File: src/rtl/uart_rx_frame.sv
// 8-bit UART receiver: 1 start, 8 data LSB first, 1 parity, 1 stop; rx_valid pulses at the stop-bit sample.
// Latency ~10.5 bit periods + 3 clk from the pin's falling edge; no backpressure, each frame is reported once.

package uart_rx_frame_pkg;
  typedef logic [7:0] data_t;
endpackage

module uart_rx_frame
  import uart_rx_frame_pkg::*;
#(
  parameter int CLKS_PER_BIT = 868,
  parameter bit PARITY_ODD   = 1'b0
) (
  input  logic  i_clk,
  input  logic  i_rst,
  input  logic  i_rx,
  output data_t o_rx_data,
  output logic  o_rx_valid,
  output logic  o_parity_err,
  output logic  o_frame_err,
  output logic  o_busy
);

  localparam int CW = $clog2(CLKS_PER_BIT);
  localparam logic [CW-1:0] CNT_MID  = CW'((CLKS_PER_BIT - 1) / 2);
  localparam logic [CW-1:0] CNT_LAST = CW'(CLKS_PER_BIT - 1);

  typedef enum logic [2:0] {
    S_IDLE,
    S_START,
    S_DATA,
    S_PARITY,
    S_STOP
  } state_t;

  logic          r_sync1;
  logic          r_sync2;
  state_t        r_state;
  logic [CW-1:0] r_cnt;
  logic [2:0]    r_idx;
  data_t         r_shift;
  logic          r_par_err_pend;
  data_t         r_rx_data;
  logic          r_rx_valid;
  logic          r_parity_err;
  logic          r_frame_err;
  logic          r_busy;

  logic w_rx_s;
  logic w_mid;
  logic w_bit_end;

  assign w_rx_s    = r_sync2;
  assign w_mid     = (r_cnt == CNT_MID);
  assign w_bit_end = (r_cnt == CNT_LAST);

  // Two-flop synchroniser; resets to the idle (high) line level.
  always_ff @(posedge i_clk) begin
    if (i_rst) begin
      r_sync1 <= 1'b1;
      r_sync2 <= 1'b1;
    end else begin
      r_sync1 <= i_rx;
      r_sync2 <= r_sync1;
    end
  end

  always_ff @(posedge i_clk) begin
    if (i_rst) begin
      r_state        <= S_IDLE;
      r_cnt          <= '0;
      r_idx          <= '0;
      r_shift        <= '0;
      r_par_err_pend <= 1'b0;
      r_rx_data      <= '0;
      r_rx_valid     <= 1'b0;
      r_parity_err   <= 1'b0;
      r_frame_err    <= 1'b0;
      r_busy         <= 1'b0;
    end else begin
      r_rx_valid <= 1'b0;
      case (r_state)
        S_IDLE: begin
          r_cnt <= '0;
          if (!w_rx_s) begin
            r_state <= S_START;
            r_busy  <= 1'b1;
          end
        end
        S_START: begin
          if (w_mid) begin
            r_cnt <= '0;
            // A start bit that is high again at mid-bit was only a glitch.
            if (w_rx_s) begin
              r_state <= S_IDLE;
              r_busy  <= 1'b0;
            end else begin
              r_state <= S_DATA;
              r_idx   <= '0;
            end
          end else begin
            r_cnt <= r_cnt + 1'b1;
          end
        end
        S_DATA: begin
          if (w_bit_end) begin
            r_cnt          <= '0;
            r_shift[r_idx] <= w_rx_s;
            if (r_idx == 3'd7) begin
              r_state <= S_PARITY;
            end else begin
              r_idx <= r_idx + 1'b1;
            end
          end else begin
            r_cnt <= r_cnt + 1'b1;
          end
        end
        S_PARITY: begin
          if (w_bit_end) begin
            r_cnt          <= '0;
            r_par_err_pend <= ((^r_shift) ^ w_rx_s) != PARITY_ODD;
            r_state        <= S_STOP;
          end else begin
            r_cnt <= r_cnt + 1'b1;
          end
        end
        S_STOP: begin
          if (w_bit_end) begin
            r_cnt        <= '0;
            r_rx_data    <= r_shift;
            r_parity_err <= r_par_err_pend;
            r_frame_err  <= ~w_rx_s;
            r_rx_valid   <= 1'b1;
            r_busy       <= 1'b0;
            r_state      <= S_IDLE;
          end else begin
            r_cnt <= r_cnt + 1'b1;
          end
        end
        default: begin
          r_state <= S_IDLE;
          r_cnt   <= '0;
          r_busy  <= 1'b0;
        end
      endcase
    end
  end

  assign o_rx_data    = r_rx_data;
  assign o_rx_valid   = r_rx_valid;
  assign o_parity_err = r_parity_err;
  assign o_frame_err  = r_frame_err;
  assign o_busy       = r_busy;

endmodule

File: config.mk
export PLATFORM = asap7
export DESIGN_NAME = uart_rx_frame
export DESIGN_NICKNAME = d
export VERILOG_FILES = /design/src/rtl/uart_rx_frame.sv
export SDC_FILE = /design/constraint.sdc
export NUM_CORES = 1
export LEC_CHECK = 0
export BUFFER_PORTS_ARGS = -buffer_cell BUFx2_ASAP7_75t_R
export CORE_ASPECT_RATIO = 0.5
export CORE_UTILIZATION = 30
export CORNER = BC
export CTS_BUF_LIST = BUFx8_ASAP7_75t_R
export DETAILED_ROUTE_END_ITERATION = 8
export SLEW_MARGIN = 20
export SYNTH_ARGS = -nofsm -noshare
export SYNTH_HDL_FRONTEND = slang
export SYNTH_SLANG_ARGS = --single-unit
File: constraint.sdc
# times in ps, capacitances in fF
create_clock -name i_clk -period 220 [get_ports i_clk]
set_input_delay 44 -clock i_clk [delete_from_list [all_inputs] [get_ports i_clk]]
set_output_delay 44 -clock i_clk [all_outputs]
set_load 2 [all_outputs]
======== After elaboration in Yosys (flattened, before gate mapping) ========
Index checks and enable logic that the tools add are counted.
Widths: inputs -> output; s select.
storage, ports and cells
  input port bits ......................... 3
  register bits after elaboration ......... 39
  output and inout port bits .............. 12
cells by class
  reductions and logical operators ........ 13
  $lt $le $gt $ge ......................... 2
  multiplexer cells ....................... 25
  bitwise operators ....................... 4
  equal/unequal tests ..................... 16
  add/subtract/negate cells ............... 2
operators with widths
  cell                   count
  $mux 3                 10
  $mux 10                2
  $pmux 10 s2            1
  $ne 2x2->1 const B     9
  $pmux 3 s5             1
  $add 10x1->10 const B  1
  $eq 10x10->1 const B   1
  $eq 10x9->1 const B    1
  $reduce_and 5->1       2
  $bwmux 8               1
  $reduce_xor 8->1       1
  $eq 3x2->1 const B     2
  $eq 3x3->1 const B     2
  $mux 1                 6
  $pmux 3 s2             1
  $reduce_and 2->1       3
  $reduce_and 6->1       1
  $lt 3x4->1 const B     1
  $pmux 1 s4             1
  $reduce_or 2->1        2
  $add 3x1->3 const B    1
  $demux 1 s3            1
  $eq 3x1->1 const B     1
  $ge 3x1->1 const B     1
  7 further kinds        9

======== Longest topological paths before layout ========
Gate-level depths: netlist of the first run.
  depth in word-level cells ............... 5
  mapped depth ............................ 8

======== Worst setup path after synthesis of the first run ========
OpenSTA, ideal clock, no wires.
  path type ............................... register to register
  start point ............................. register r_cnt[3]
  end point ............................... register r_shift[7]
  arrival time ............................ 181.3 ps
  setup time .............................. 15.1 ps
  setup slack ............................. 23.7 ps
  cell stages (with the launch flop) ...... 8
  buffers on the path ..................... 2
  data required time ...................... 204.9 ps
  cells stage by stage .................... DFFHQNx1 -> AND2x4 -> AND4x1 -> BUFx6f -> AND4x1 -> BUFx6f -> AND3x1 -> OA21x2
between the ends
  word-level cells in the longest chain between the ends .. 2
RTL lines
  what                             line  source
  from (decl)                      39    logic [CW-1:0] r_cnt;
  from (signal assigned)           102   r_cnt <= r_cnt + 1'b1;
  from (signal assigned)           115   r_cnt <= r_cnt + 1'b1;
  from (signal assigned)           124   r_cnt <= r_cnt + 1'b1;
  $eq 10x10->1                     55    assign w_bit_end = (r_cnt == CNT_LAST);
  $reduce_and 2->1 (no line)       -
  to (signal, indexed assignment)  108   r_shift[r_idx] <= w_rx_s;
  to (decl)                        41    data_t r_shift;
No other way between the ends.
A chain may end at the register's enable or synchronous reset.

======== Worst setup path after layout of the first run ========
  start point ............................. register r_cnt[1]
  end point ............................... register r_shift[4]
Same word-level chain as after synthesis.

==> results of run 1 <==
[worst paths after layout]
path	from	to	slack [ps]	depth (start not counted)
hold reg to reg	r_sync1	r_sync2	31	1
setup / recovery	r_cnt[1]	r_shift[4]	16	6
setup reg to reg	r_cnt[1]	r_shift[4]	16	6
hold / removal	i_rx	r_sync1	21	2
[cells by family after synthesis]
logic type,after synthesis,synth area share
compound gates,44,0.173
xor+xnor,11,0.0576
buf+inv,43,0.0921
flops,39,0.368
simple gates,100,0.309
[routing by layer]
metal	vias up	share of wire
M1	850	-
M4	14	0.069
M5	0	0.026
M6	0	0
M7	-	0
M3	98	0.50
M2	1084	0.41
[power groups by stage]
| stage | Combinational, mW | Sequential [mW] | Clock, mW |
|---|---|---|---|
| after CTS | 0.129 | 0.295 | 0.206 |
| after global placement | 0.128 | 0.304 | 0 |
| after global routing | 0.136 | 0.296 | 0.212 |
| after floorplan | 0.125 | 0.297 | 0 |
| after detailed placement | 0.129 | 0.304 | 0 |
| final | 0.130 | 0.295 | 0.202 |
[layout make-up]
class                           count  area (sq um)  share of cell area
Tap cell                           52          1.52              0.0447
Sequential cell                    39          11.4               0.335
Multi-Input combinational cell    155          16.7               0.492
Timing Repair Buffer               25          2.04              0.0602
Clock buffer                        5         0.875              0.0258
Inverter                           28          1.25              0.0370
Clock inverter                      3         0.175             0.00516
[state kept, by name, summed over array words and instances, names as in the netlist]
name	flops
o_busy	1
o_rx_data	8
r_sync2	1
r_state	3
o_parity_err	1
r_idx	3
r_sync1	1
o_rx_valid	1
r_cnt	10
o_frame_err	1
r_shift	8
r_par_err_pend	1
[per-stage QoR]
step / total power, mW / area, sq um / std cells / utilization / hold WS (ps)
4_1_cts: 0.631 / 33.9 / 307 / 0.337 / 21.3
3_5_place_dp: 0.433 / 32.8 / 299 / 0.327 / 30.8
5_1_grt: 0.644 / 33.9 / 307 / 0.337 / 21.1
3_3_place_gp: 0.432 / 32.8 / 299 / 0.327 / 30.5
2_1_floorplan: 0.422 / 30.9 / 237 / - / 30.4
6_report: 0.627 / 33.9 / 307 / 0.337 / 21.1
[worst max-delay path: stages (launching register included)]
cell	delay, ps
DFFHQNx1	54
INVx1	12
AND4x1	47
AND4x1	40
BUFx3	20
AOI21x1	8
OA21x2	18
[Yosys cell counts, drive strengths merged (4+ instances only)]
master / n / area [sq um]
DFFHQN: 39 / 11.4
OR4: 5 / 0.510
AND4: 10 / 1.02
OR3: 11 / 0.962
INV: 28 / 1.25
AND2: 10 / 0.991
OR2: 6 / 0.525
NOR2: 7 / 0.612
NAND2: 24 / 2.10
AOI21: 7 / 0.816
OA211: 13 / 1.52
AOI211: 5 / 0.875
OAI21: 4 / 0.467
BUF: 15 / 1.59
AND5: 4 / 0.642
XNOR2: 10 / 1.62
AO21: 7 / 0.612
OA21: 4 / 0.408
AND3: 19 / 1.66
==> results.cfg, run 1 <==
[run_status]
status = finished clean

[drt]
totalWireLength_um = 506
vias = 2046
detailroute.wirelength.m3_um = 252
detail-route-antenna-nets = 0
drt-vias-per-instance = 6.66
wl_m2_um = 205
drtIter0Drc = 29
avgRoutedWirePerCell_um = 1.65
routed-wl-m4_um = 35
first_pass_iters = 3
drc = 0

[power_and_ir_drop]
power.internal_mw = 0.451
switching_share = 0.280
pwr-share-seq = 0.471
vdd_ir_drop_max_mv = 4.03
p_comb_frac = 0.207
p_leak_nw = 22.0
powerDensity_mw_per_mm2 = 18500
clkPwrFrac = 0.322
power.switching_mw = 0.176

[synth]
ys_seq_elements = 39
synth_area_sq_um = 30.9
synth_top_flop_cell = DFFHQNx1
avgSynthCellArea_sq_um = 0.130
yosys_warnings = 1
ys_async_sr_fraction = 0
ys_types = 32
yosysSeqAreaShare = 0.368
synthesis.nets = 240
synthCells = 237

[timing]
fin_crit_sh = 0.927
worstMarginPinSlew_ps = 62.7
finalSetupTns_ps = 0
fin_skew_ps = 2.18
drv_slew = 0
fin_crit_ps = 204
max_slew_margin = 0.804
finalSetupViolations = 0
max_freq_mhz = 4900
rsz0062_at_grt = no
hold_viol_final = 0
finalWorstSetupSlack_ps = 16.0

[grt]
grt_max_degree = 19
grt_pass1_wl_um = 884
gr-usage-m2 = 0.100
busiest_layer = M2
grt_pass1_vias = 1945
grt_use_total = 0.0438
overflow = 0
use_m4 = 0.0106
grt_use_m3 = 0.0878

[floorplan]
core_region_area_sq_um = 100
die_h_um = 9.17
num_rows = 26
die_area_sq_um = 150
ioPinCount = 15
die_w_um = 16.3
initial_core_util = 0.307

[clock_tree]
cts.sink_count = 39
cts.path.max_buffers = 2
cts_resized = 0
cts_setup_buffers = 0
clk_pin_slew_ps = 12
cts-htree-levels = 2
hold_buffers = 0
clock_latency_ps = 36
cts-root-buf = BUFx8
cts_tree = built
cts_buffers = 5

[placement]
pre_cts_slack_ps = 16.5
gp_congestion = 0.526
dp_hpwl_um = 389
numPortBuffers = 14

[setup_path]
cp-end-kind = register
path_class = register to register
cp.arrival_ps = 236
cp.required_ps = 252
cp-start-kind = register
worst-path-max-fanout = 11

[flow_run]
maxCapViolCount = 0

[layout]
drive_above_1_share = 0.318
area_growth_pct = 9.77
final_cell_mix = DFFHQNx1, INVx1, NAND2x1
diodes = 0
final_common_cell = DFFHQNx1
final_nets = 257
fill_cells = 441

[hold_path]
hold_path_class = input port to register
Power figures use the tool's default switching activity.
==> inputs of run 2 (changes only) <==
--- a/config.mk
+++ b/config.mk
@@ -11,6 +11,7 @@
 export CORNER = BC
 export CTS_BUF_LIST = BUFx8_ASAP7_75t_R
 export DETAILED_ROUTE_END_ITERATION = 8
+export MAX_ROUTING_LAYER = M5
 export SLEW_MARGIN = 20
 export SYNTH_ARGS = -nofsm -noshare
 export SYNTH_HDL_FRONTEND = slang
==> results.cfg, run 2 (synthesis gave the netlist of run 1 again) <==
[setup_path]
cp.arrival_ps = 235
r2r_start = r_cnt[1]
worst-path-max-fanout = 11
cp.required_ps = 253
crit_buf_inv = 2
worst_path_max_delay_cell = DFFHQNx1
max_stage_delay_ps = 54
cp-start-kind = register
path_class = register to register
crit_start = r_cnt[1]
crit_chain = INVx1 -> AND4x1 -> AND4x1 -> BUFx3 -> AOI21x1 -> OA21x2
cp_top_family = simple AND/OR/NAND/NOR gates
crit_path_frequent_cell = AND4x1
cp-end-kind = register

[power_and_ir_drop]
finalPower_mw = 0.649
vdd_ir_drop_max_mv = 4.35
powerDensity_mw_per_mm2 = 19100
p_leak_nw = 22.2

[clock_tree]
cts.path.max_buffers = 2
cts_resized = 0
cts_tree = built
clock_latency_ps = 36
cts-root-buf = BUFx8
hold_buffers = 0
cts_setup_buffers = 0
cts-htree-levels = 2
clk_pin_slew_ps = 12
cts_buffers = 5
cts.sink_count = 39

[layout]
final_cell_mix = DFFHQNx1, INVx1, NAND2x1
final_common_cell = DFFHQNx1
final_nets = 257
regMostFlops = r_cnt
drive_above_1_share = 0.318
diodes = 0
largest_register_ffs = 10
fin_cells = 307
final_util = 0.339
area_growth_pct = 10.2

[hold_path]
hold_path_class = input port to register
hp-start = i_rx

[grt]
grt_max_degree = 19
gr-usage-m2 = 0.0982
grt_use_total = 0.0570
use_m4 = 0.0101
grt_pass1_wl_um = 894
grt_use_m3 = 0.0910
busiest_layer = M2
grt_pass1_vias = 1962
overflow = 0

[timing]
fin_crit_sh = 0.920
finalSetupTns_ps = 0
drv_slew = 0
hold_slack_ps = 21.7
fin_skew_ps = 1.95
hold_viol_final = 0
rsz0062_at_grt = no
fin_crit_ps = 202
worstMarginPinSlew_ps = 61.4
max_slew_margin = 0.808
finalSetupViolations = 0
max_freq_mhz = 4940

[run_status]
status = finished clean

[drt]
drt-vias-per-instance = 6.55
drtIter0Drc = 34
totalWireLength_um = 515
vias = 2011
drc = 0
first_pass_iters = 3
detail-route-antenna-nets = 0
avgRoutedWirePerCell_um = 1.68

[floorplan]
die_h_um = 9.17
core_region_area_sq_um = 100
die_w_um = 16.3
num_rows = 26
initial_core_util = 0.307
die_area_sq_um = 150
ioPinCount = 15

[placement]
gp_congestion = 0.587
place_inst = 299
numPortBuffers = 14
dp_hpwl_um = 397

[flow_run]
maxCapViolCount = 0
==> run 2: path summary, 6_finish.rpt <==
path	slack, ps	end	depth (start not counted)
max	18	r_shift[7]	6
min	22	r_sync1	2
max reg2reg	18	r_shift[7]	6
min reg2reg	31	r_sync2	1
==> run 2: metrics by stage <==
step	area, sq um	worst slack, ps
after floorplan	30.9	23.7
after global placement	32.8	21.4
after detailed placement	32.8	17.3
after CTS	34.0	19.0
after global routing	34.0	11.7
final	34.0	17.5
==> run 2: where the power goes <==
| part | switching [mW] | internal (mW) | total, mW |
|---|---|---|---|
| clock | 0.0964 | 0.127 | 0.223 |
| combinational | 0.0688 | 0.0611 | 0.130 |
| sequential | 0.0125 | 0.283 | 0.295 |
| total | 0.178 | 0.471 | 0.649 |
==> run 2: area by class of cell <==
cell class,count,area [sq um]
Clock buffer,6,1.05
Clock inverter,2,0.131
Fill cell,470,66.4
Inverter,28,1.25
Multi-Input combinational cell,155,16.7
Sequential cell,39,11.4
Tap cell,52,1.52
Timing Repair Buffer,25,2.04
==> run 2: per-layer routing <==
layer | share of wire | wire length [um]
M5 | 0.019 | 10
M2 | 0.42 | 217
M4 | 0.049 | 25
M7 | 0 | 0
M3 | 0.51 | 261
M6 | 0 | 0
